File: src/rtl/ras_driver.sv
// Return-address-stack front end: decodes RV32 calls and returns into push/pop, opens branch
// checkpoints, converts branch resolutions into close commands and throttles fetch when the checkpoint FIFO is full.
module ras_driver #(
  parameter int WIDTH        = 32,
  parameter int MAX_BRANCHES = 128,
  parameter int PEND_W       = 8
) (
  input  logic                                clk,
  input  logic                                reset,
  input  logic                                inst_valid,
  output logic                                inst_ready,
  input  logic [31:0]                         inst,
  input  logic [WIDTH-1:0]                    inst_pc,
  input  logic                                resolve_valid,
  input  logic                                resolve_mispredict,
  output logic                                ras_push,
  output logic                                ras_pop,
  output logic                                ras_branch,
  output logic                                ras_close_valid,
  output logic                                ras_close_invalid,
  output logic [WIDTH-1:0]                    ras_din,
  output logic [$clog2(MAX_BRANCHES+2)-1:0]   outstanding,
  output logic                                err
);
  localparam int OUT_W = $clog2(MAX_BRANCHES + 2);
  localparam int CMP_W = ((OUT_W > PEND_W) ? OUT_W : PEND_W) + 1;
  localparam logic [OUT_W-1:0]  FULL_CNT = OUT_W'(MAX_BRANCHES + 1);
  localparam logic [PEND_W-1:0] PEND_MAX = '1;
  localparam logic [6:0] OP_JAL    = 7'b1101111;
  localparam logic [6:0] OP_JALR   = 7'b1100111;
  localparam logic [6:0] OP_BRANCH = 7'b1100011;

  logic                push_q, push_d, pop_q, pop_d, branch_q, branch_d;
  logic                close_valid_q, close_valid_d, close_invalid_q, close_invalid_d;
  logic                err_q, err_d;
  logic [WIDTH-1:0]    din_q, din_d;
  logic [OUT_W-1:0]    outstanding_q, outstanding_d, outstanding_n;
  logic [PEND_W-1:0]   pending_q, pending_d;

  logic                mispredict, close_fire, accept, pend_inc, sat_hit, over_resolve;
  logic                rd_link, rs1_link, is_jal, is_jalr, is_branch;
  logic [4:0]          rd, rs1;
  logic [PEND_W:0]     pend_res;
  logic                unused_inst_bits;

  assign unused_inst_bits = ^{inst[31:20], inst[14:12]};

  function automatic logic is_link(input logic [4:0] r);
    return (r == 5'd1) || (r == 5'd5);
  endfunction

  // Returns {saturation_hit, next_pending}; a simultaneous increment and decrement cancel out.
  function automatic logic [PEND_W:0] pend_next(input logic [PEND_W-1:0] p,
                                                input logic inc, input logic dec);
    if (inc && !dec)
      return (p == PEND_MAX) ? {1'b1, p} : {1'b0, p + 1'b1};
    else if (dec && !inc)
      return {1'b0, p - 1'b1};
    else
      return {1'b0, p};
  endfunction

  always_comb begin
    rd        = inst[11:7];
    rs1       = inst[19:15];
    rd_link   = is_link(rd);
    rs1_link  = is_link(rs1);
    is_jal    = (inst[6:0] == OP_JAL);
    is_jalr   = (inst[6:0] == OP_JALR);
    is_branch = (inst[6:0] == OP_BRANCH);

    mispredict    = resolve_valid && resolve_mispredict;
    pend_inc      = resolve_valid && !resolve_mispredict;
    close_fire    = (pending_q != '0) && (outstanding_q != '0) && !close_valid_q && !mispredict;
    outstanding_n = outstanding_q - OUT_W'(close_fire);
    inst_ready    = reset && !mispredict && (outstanding_n < FULL_CNT);
    accept        = inst_valid && inst_ready;

    // A resolution needs at least one unresolved branch, counting one accepted this cycle.
    over_resolve  = resolve_valid &&
                    ((CMP_W'(outstanding_q) + CMP_W'(accept && is_branch)) <= CMP_W'(pending_q));
    pend_res      = pend_next(pending_q, pend_inc, close_fire);
    sat_hit       = pend_res[PEND_W];

    push_d          = 1'b0;
    pop_d           = 1'b0;
    branch_d        = 1'b0;
    close_valid_d   = 1'b0;
    close_invalid_d = 1'b0;
    din_d           = din_q;
    outstanding_d   = outstanding_n;
    pending_d       = pend_res[PEND_W-1:0];
    err_d           = err_q || over_resolve || sat_hit;

    if (mispredict) begin
      close_invalid_d = 1'b1;
      outstanding_d   = '0;
      pending_d       = '0;
    end else begin
      close_valid_d = close_fire;
      if (accept) begin
        push_d   = (is_jal && rd_link) || (is_jalr && rd_link);
        pop_d    = is_jalr && rs1_link && (!rd_link || (rd != rs1));
        branch_d = is_branch;
        if (is_branch)
          outstanding_d = outstanding_n + 1'b1;
        if (push_d)
          din_d = inst_pc + WIDTH'(4);
      end
    end
  end

  always_ff @(posedge clk) begin
    if (!reset) begin
      push_q          <= 1'b0;
      pop_q           <= 1'b0;
      branch_q        <= 1'b0;
      close_valid_q   <= 1'b0;
      close_invalid_q <= 1'b0;
      din_q           <= '0;
      outstanding_q   <= '0;
      pending_q       <= '0;
      err_q           <= 1'b0;
    end else begin
      push_q          <= push_d;
      pop_q           <= pop_d;
      branch_q        <= branch_d;
      close_valid_q   <= close_valid_d;
      close_invalid_q <= close_invalid_d;
      din_q           <= din_d;
      outstanding_q   <= outstanding_d;
      pending_q       <= pending_d;
      err_q           <= err_d;
    end
  end

  assign ras_push          = push_q;
  assign ras_pop           = pop_q;
  assign ras_branch        = branch_q;
  assign ras_close_valid   = close_valid_q;
  assign ras_close_invalid = close_invalid_q;
  assign ras_din           = din_q;
  assign outstanding       = outstanding_q;
  assign err               = err_q;
endmodule

File: config.mk
export PLATFORM = ihp-sg13g2
export DESIGN_NAME = ras_driver
export DESIGN_NICKNAME = d
export VERILOG_FILES = /design/src/rtl/ras_driver.sv
export SDC_FILE = /design/constraint.sdc
export NUM_CORES = 1
export LEC_CHECK = 0
export ABC_CLOCK_PERIOD_IN_PS = 3300
export BUFFER_PORTS_ARGS = -buffer_cell sg13g2_buf_2
export CAP_MARGIN = 25
export CORE_MARGIN = 20
export CORE_UTILIZATION = 58
export DETAILED_ROUTE_END_ITERATION = 16
export HOLD_SLACK_MARGIN = 0.15
export PLACE_DENSITY = 0.9
export SETUP_SLACK_MARGIN = 0.05
export SYNTH_ARGS = -nofsm -noshare
export SYNTH_HDL_FRONTEND = slang
export SYNTH_SLANG_ARGS = --single-unit
File: constraint.sdc
create_clock -name clk -period 3.3 [get_ports clk]
set_input_delay 0.33 -clock clk [delete_from_list [all_inputs] [get_ports clk]]
set_output_delay 0.33 -clock clk [all_outputs]
set_load 0.03 [all_outputs]
==> qor.yml, run 1 <==
io_pins: 116
max_slew.worst_pin.slew_ns: 0.304
n_antenna_cell: 0
nets: 657
final.period_utilization: 0.687
coreArea_mm2: 0.0106
fmax_ghz: 0.441
hold-worst-slack_ns: 0.276
ant_nets: 0
numPortBuffers: 100
setup.worst_path.end_class: "flop"
cts_resized: 0
insertion_delay_ns: 0.24
r2r_cells: 11
cts_tree: "built"
slew_viol_final: 0
holdCritPathClass: "in2reg"
finalInstanceArea_mm2: 0.00766
post-route-util: 0.721
rows: 27
crit_type: "reg2reg"
numCtsBuffers: 9
cts_hold_buf: 0
reg2reg_to: "ras_din[3]$_SDFFE_PN0P_"
crit_fanout: 8
ir_drop_mv: 1.51
cts_num_sinks: 54
place_congestion: 0.562
wl_metal4_um: 780
drive_gt1_frac: 0.189
drt_wl_total_mm: 13.1
maxCapViolations: 0
grt_pass1_wl_mm: 20.3
clkTransAtPathRegs_ns: 0.05
metal2_length_mm: 7.21
setup_viol: 0
dpl_cell_area_mm2: 0.00752
dieArea_mm2: 0.0210
syn_to_final_growth_pct: 20.3
fill_cells: 512
relSlewSlack: 0.879
pwr-share-comb: 0.090
power_density_mw_per_mm2: 164
yosysWarnings: 1
cp.required_ns: 3.42
cp_data_arrival_time_ns: 2.39
clock_skew_ns: 0.00685
grt_pass1_vias: 3181
holdPathStages: 2
rsz0062_at_grt: "no"
drc: 0
ys_ff_latch: 54
grt_max_degree: 9
critical_path.startpoint_type: "flop"
syn_area_mm2: 0.00637
vias_per_cell: 5.61
power.switching_mw: 0.213
hold_end: "ras_close_invalid$_SDFF_PN0_"
cts_buffer_depth: 2
antenna_found_initial: 0
syn_inst: 437
clockRootBuffer: "buf_4"
first_pass_iters: 5
die_w_um: 145
drv_fanout: 0
hpwl_mm: 10.8
period_needed_ns: 2.27
ys_types: 29
synth_area_leader_cell: "dfrbpq_1"
initial_core_util: 0.599
outcome: "finished clean"
die_y_um: 145
p_leak_nw: 223
vias: 3298
wl_per_cell_um: 22.3
r2r_start: "outstanding[5]$_SDFF_PP0_"
pwr-share-clk: 0.195
yosysSeqAreaShare: 0.415
post-cts-setup-buffers: 0
seqPwrFrac: 0.715
reg2reg_slack_ns: 1.03
hold_violations: 0
finalSetupTns_ns: 0
drt_iter0_drc: 276
gr-total-overflow: 0
nWellTaps: 0
intPower_mw: 1.04
synth_area_per_cell_um2: 14.6
wl_metal3_mm: 5.12
synth.area.top_cells: "dfrbpq_1 42%, nand2_1 7.0%, and2_1 6.4%, xnor2_1 5.9%, o21ai_1 5.7%"
yosysTopAreaCellShare: 0.415
gr-usage-all-layers: 0.0845
hp-start: "resolve_mispredict"
swShare: 0.170
h-tree-depth: 3
-- layout by cell type, fill, tap and decap left out --
master,n
buf_2,100
nand2_1,61
dfrbpq_1,54
tiehi,54
and2_1,45
o21ai_1,40
nor2_1,35
xnor2_1,26
xor2_1,24
buf_1,20
inv_1,17
nand3_1,15
a21oi_1,13
and3_1,10
nor4_1,9
buf_4,9
nor2b_1,8
mux2_1,8
nand2b_1,6
nand4_1,6
nor3_1,6
a22oi_1,5
and4_1,4
a21o_1,3
or2_1,3
a221oi_1,3
nand3b_1,2
nor3_2,1
nor4_2,1
-- how the worst max path moves through the flow --
stage	start	endpoint	slack, ns	cells after the start
after floorplan	inst_pc[5]	ras_din[31]$_SDFFE_PN0P_	1.24	12
after global placement	inst_pc[2]	ras_din[31]$_SDFFE_PN0P_	0.99	11
after detailed placement	inst_pc[2]	ras_din[31]$_SDFFE_PN0P_	0.93	11
after CTS	outstanding[5]$_SDFF_PP0_	ras_din[3]$_SDFFE_PN0P_	1.01	11
after global routing	outstanding[5]$_SDFF_PP0_	ras_din[4]$_SDFFE_PN0P_	0.83	11
final	outstanding[5]$_SDFF_PP0_	ras_din[3]$_SDFFE_PN0P_	1.03	11
-- metal layers --
metal / track usage / share of wire / vias up
Metal4: 0.00154 / 0.059 / 2
Metal5: 0 / 0.00023 / -
Metal2: 0.237 / 0.55 / 1419
Metal3: 0.115 / 0.39 / 147
Metal1: - / - / 1730
-- sequential cells by signal, indices dropped and copies added, names as in the netlist --
register           flops
ras_din               32
outstanding            8
pending_q              8
err                    1
ras_branch             1
ras_close_invalid      1
ras_close_valid        1
ras_pop                1
ras_push               1
-- through the flow --
stage / instances / setup slack [ns] / power, mW
detailed placement: 577 / 0.931 / 1.02
finish: 588 / 1.03 / 1.25
floorplan: 490 / 1.24 / 0.976
global route: 588 / 0.826 / 1.30
CTS: 588 / 1.01 / 1.26
global placement: 577 / 0.990 / 1.01
-- synth_stat cells --
cell type and number:
a21o_1 3, a21oi_1 13, a221oi_1 3, a22oi_1 5
and2_1 45, and3_1 10, and4_1 4, buf_1 24
buf_2 7, buf_8 2, dfrbpq_1 54, inv_1 15
mux2_1 8, nand2_1 61, nand2b_1 6, nand3_1 15
nand3b_1 2, nand4_1 6, nor2_1 35, nor2b_1 8
nor3_1 6, nor3_2 1, nor4_1 9, nor4_2 1
o21ai_1 40, or2_1 3, tiehi 1, xnor2_1 26
xor2_1 24
-- cell type report --
cell class	instances	area, µm²	share of cell area
timing repair buffer	120	1050	0.137
sequential	54	2650	0.345
multi-input combinational	334	3350	0.437
inverter	15	81.6	0.0107
tie	54	392	0.0511
clock inverter	2	10.9	0.00142
clock buffer	9	131	0.0170
-- worst max-delay path: stages, from the launching register on --
cell      delay, ns
dfrbpq_1       0.26
nor4_1         0.24
nand2_1        0.26
a21oi_1        0.12
nor2_1         0.08
nor4_1         0.18
nand2_1        0.23
buf_1          0.20
buf_1          0.17
buf_1          0.16
o21ai_1        0.13
and2_1         0.11
-- power groups by stage --
stage | Sequential, mW | Clock (mW) | Combinational [mW]
final | 0.897 | 0.244 | 0.112
after global routing | 0.895 | 0.278 | 0.123
after CTS | 0.896 | 0.254 | 0.110
after detailed placement | 0.910 | 0 | 0.109
after global placement | 0.910 | 0 | 0.105
after floorplan | 0.906 | 0 | 0.0699
-- cells by family after synthesis --
| family | synth area share |
|---|---|
| multiplexers | 0.0228 |
| flip-flops | 0.415 |
| AO/OA/AOI/OAI | 0.0968 |
| other | 0.00114 |
| buffers and inverters | 0.0576 |
| AND/OR/NAND/NOR | 0.292 |
| XOR/XNOR | 0.114 |
Note: power is estimated with default switching activity, not from simulation.
==> inputs of run 2 (changes only) <==
--- a/config.mk
+++ b/config.mk
@@ -5,14 +5,14 @@
 export SDC_FILE = /design/constraint.sdc
 export NUM_CORES = 1
 export LEC_CHECK = 0
-export ABC_CLOCK_PERIOD_IN_PS = 3300
+export ABC_CLOCK_PERIOD_IN_PS = 2160
 export BUFFER_PORTS_ARGS = -buffer_cell sg13g2_buf_2
 export CAP_MARGIN = 25
 export CORE_MARGIN = 20
-export CORE_UTILIZATION = 58
+export CORE_UTILIZATION = 54
 export DETAILED_ROUTE_END_ITERATION = 16
 export HOLD_SLACK_MARGIN = 0.15
-export PLACE_DENSITY = 0.9
+export PLACE_DENSITY = 0.85
 export SETUP_SLACK_MARGIN = 0.05
 export SYNTH_ARGS = -nofsm -noshare
 export SYNTH_HDL_FRONTEND = slang
==> constraint.sdc (replaced) <==
create_clock -name clk -period 2.16 [get_ports clk]
set_input_delay 0.216 -clock clk [delete_from_list [all_inputs] [get_ports clk]]
set_output_delay 0.216 -clock clk [all_outputs]
set_load 0.03 [all_outputs]
==> run 2 against run 1 <==
  * Register-to-register slack lost 0.71 ns
  * Final cell count grew 1.0%
  * Die area grew 5.3%
  * Sequential power grew 53%
  * Largest power group unchanged
  * Combinational power grew 51%
  * Non-clock buffer count grew 6
  * Sequential share of layout area shrank 0.26 points
==> qor.yml, run 2 (same netlist as run 1, synthesis figures left out) <==
critical-path-max-stage-delay_ns: 0.29
p_leak_nw: 263
ant_nets: 0
power_mw: 1.91
final_cell_mix: "102 x buf_2, 60 x nand2_1, 54 x dfrbpq_1, 54 x tiehi, 45 x and2_1"
first_pass_iters: 4
cts_buffer_depth: 2
h-tree-depth: 3
grt_max_degree: 9
die_w_um: 149
drt_iter0_drc: 192
post-place-ws_ns: 0.0238
dieArea_mm2: 0.0221
nWellTaps: 0
slew_viol_final: 0
largest_reg_flops: 32
post-cts-setup-buffers: 0
crit_fanout: 5
die_y_um: 149
post-place-cells: 583
slowest_stage: "nand4_1"
relSlewSlack: 0.871
outcome: "finished clean"
wl_metal4_um: 326
setup_ws_ns: 0.235
cp.required_ns: 2.28
grt_pass1_vias: 3196
clock_skew_ns: 0.00619
gr-usage-all-layers: 0.0788
metal2_length_mm: 7.17
vias_per_cell: 5.34
fmax_ghz: 0.519
io_pins: 116
wl_metal3_mm: 5.31
coreArea_mm2: 0.0114
antenna_found_initial: 0
drive_gt1_frac: 0.194
power_density_mw_per_mm2: 247
cts_hold_buf: 0
drv_fanout: 0
critical_path.startpoint_type: "input pin"
clkTransAtPathRegs_ns: 0.05
initial_core_util: 0.557
finalSetupTns_ns: 0
nets: 663
r2r_cells: 11
clockRootBuffer: "buf_4"
setup.worst_path.end_class: "flop"
cp_num_buf_inv: 2
cp_data_arrival_time_ns: 2.05
vias: 3170
final_common_cell: "buf_2"
cts_tree: "built"
holdCritPathClass: "in2reg"
period_needed_ns: 1.93
cts_num_sinks: 54
hold_violations: 0
top_layer: "Metal4"
crit_chain: "buf_2 > and4_1 > nand4_1 > nor3_2 > nand4_1 > nor4_2 > and4_1 > buf_1 > nand2_1 > xor2_1 > o21ai_1 > and2_1"
hpwl_mm: 10.8
n_antenna_cell: 0
numCtsBuffers: 9
drc: 0
syn_to_final_growth_pct: 21.2
rsz0062_at_grt: "no"
maxCapViolations: 0
wl_per_cell_um: 21.6
place_congestion: 0.548
grt_pass1_wl_mm: 19.8
numPortBuffers: 100
cp.depth: 12
instances_no_fill: 594
insertion_delay_ns: 0.23
final.period_utilization: 0.891
drt_wl_total_mm: 12.8
crit_type: "in2reg"
max_slew.worst_pin.slew_ns: 0.324
gr-total-overflow: 0
hold-worst-slack_ns: 0.173
setup_viol: 0
cp_top_family: "simple AND/OR/NAND/NOR gates"
rows: 28
holdPathStages: 2
ir_drop_mv: 3.42
run 2: changes by cell type in the layout (fill, tap and decap cells not counted), sizes merged:
cell,before,now
buf,129,135
run 2: final timing paths:
kind	from	to	slack, ns
max reg2reg	pending_q[0]$_SDFFE_PP0P_	ras_din[27]$_SDFFE_PN0P_	0.32
max	inst_pc[2]	ras_din[29]$_SDFFE_PN0P_	0.23
min reg2reg	ras_din[18]$_SDFFE_PN0P_	ras_din[18]$_SDFFE_PN0P_	0.31
min	resolve_valid	ras_close_invalid$_SDFF_PN0_	0.17
run 2: where the power goes:
part           total (mW)  internal (mW)  switching [mW]
Clock               0.371          0.157           0.214
Sequential           1.37           1.36          0.0107
Combinational       0.169         0.0737          0.0953
Total                1.91           1.59           0.320
run 2: routing by layer:
| layer | vias to the layer above | global-route usage |
|---|---|---|
| Metal1 | 1738 | - |
| Metal2 | 1352 | 0.209 |
| Metal3 | 80 | 0.118 |
| Metal4 | 0 | 0 |
| Metal5 | - | 0 |
run 2: cell type report:
class | instances | area (µm²)
fill | 605 | 3710
multi-input combinational | 334 | 3350
sequential | 54 | 2650
timing repair buffer | 126 | 1110
tie | 54 | 392
clock buffer | 9 | 131
inverter | 15 | 81.6
clock inverter | 2 | 10.9
run 2: through the flow:
stage | utilization | cell area (µm²)
after floorplan | - | 6750
after CTS | 0.675 | 7720
after global placement | 0.663 | 7580
final | 0.675 | 7720
after global routing | 0.675 | 7720
after detailed placement | 0.663 | 7580
run 2: what timing repair did:
action	in CTS	in global routing
hold endpoints to repair	0	0
resized for setup	0	1
endpoints found under the setup margin	0	3
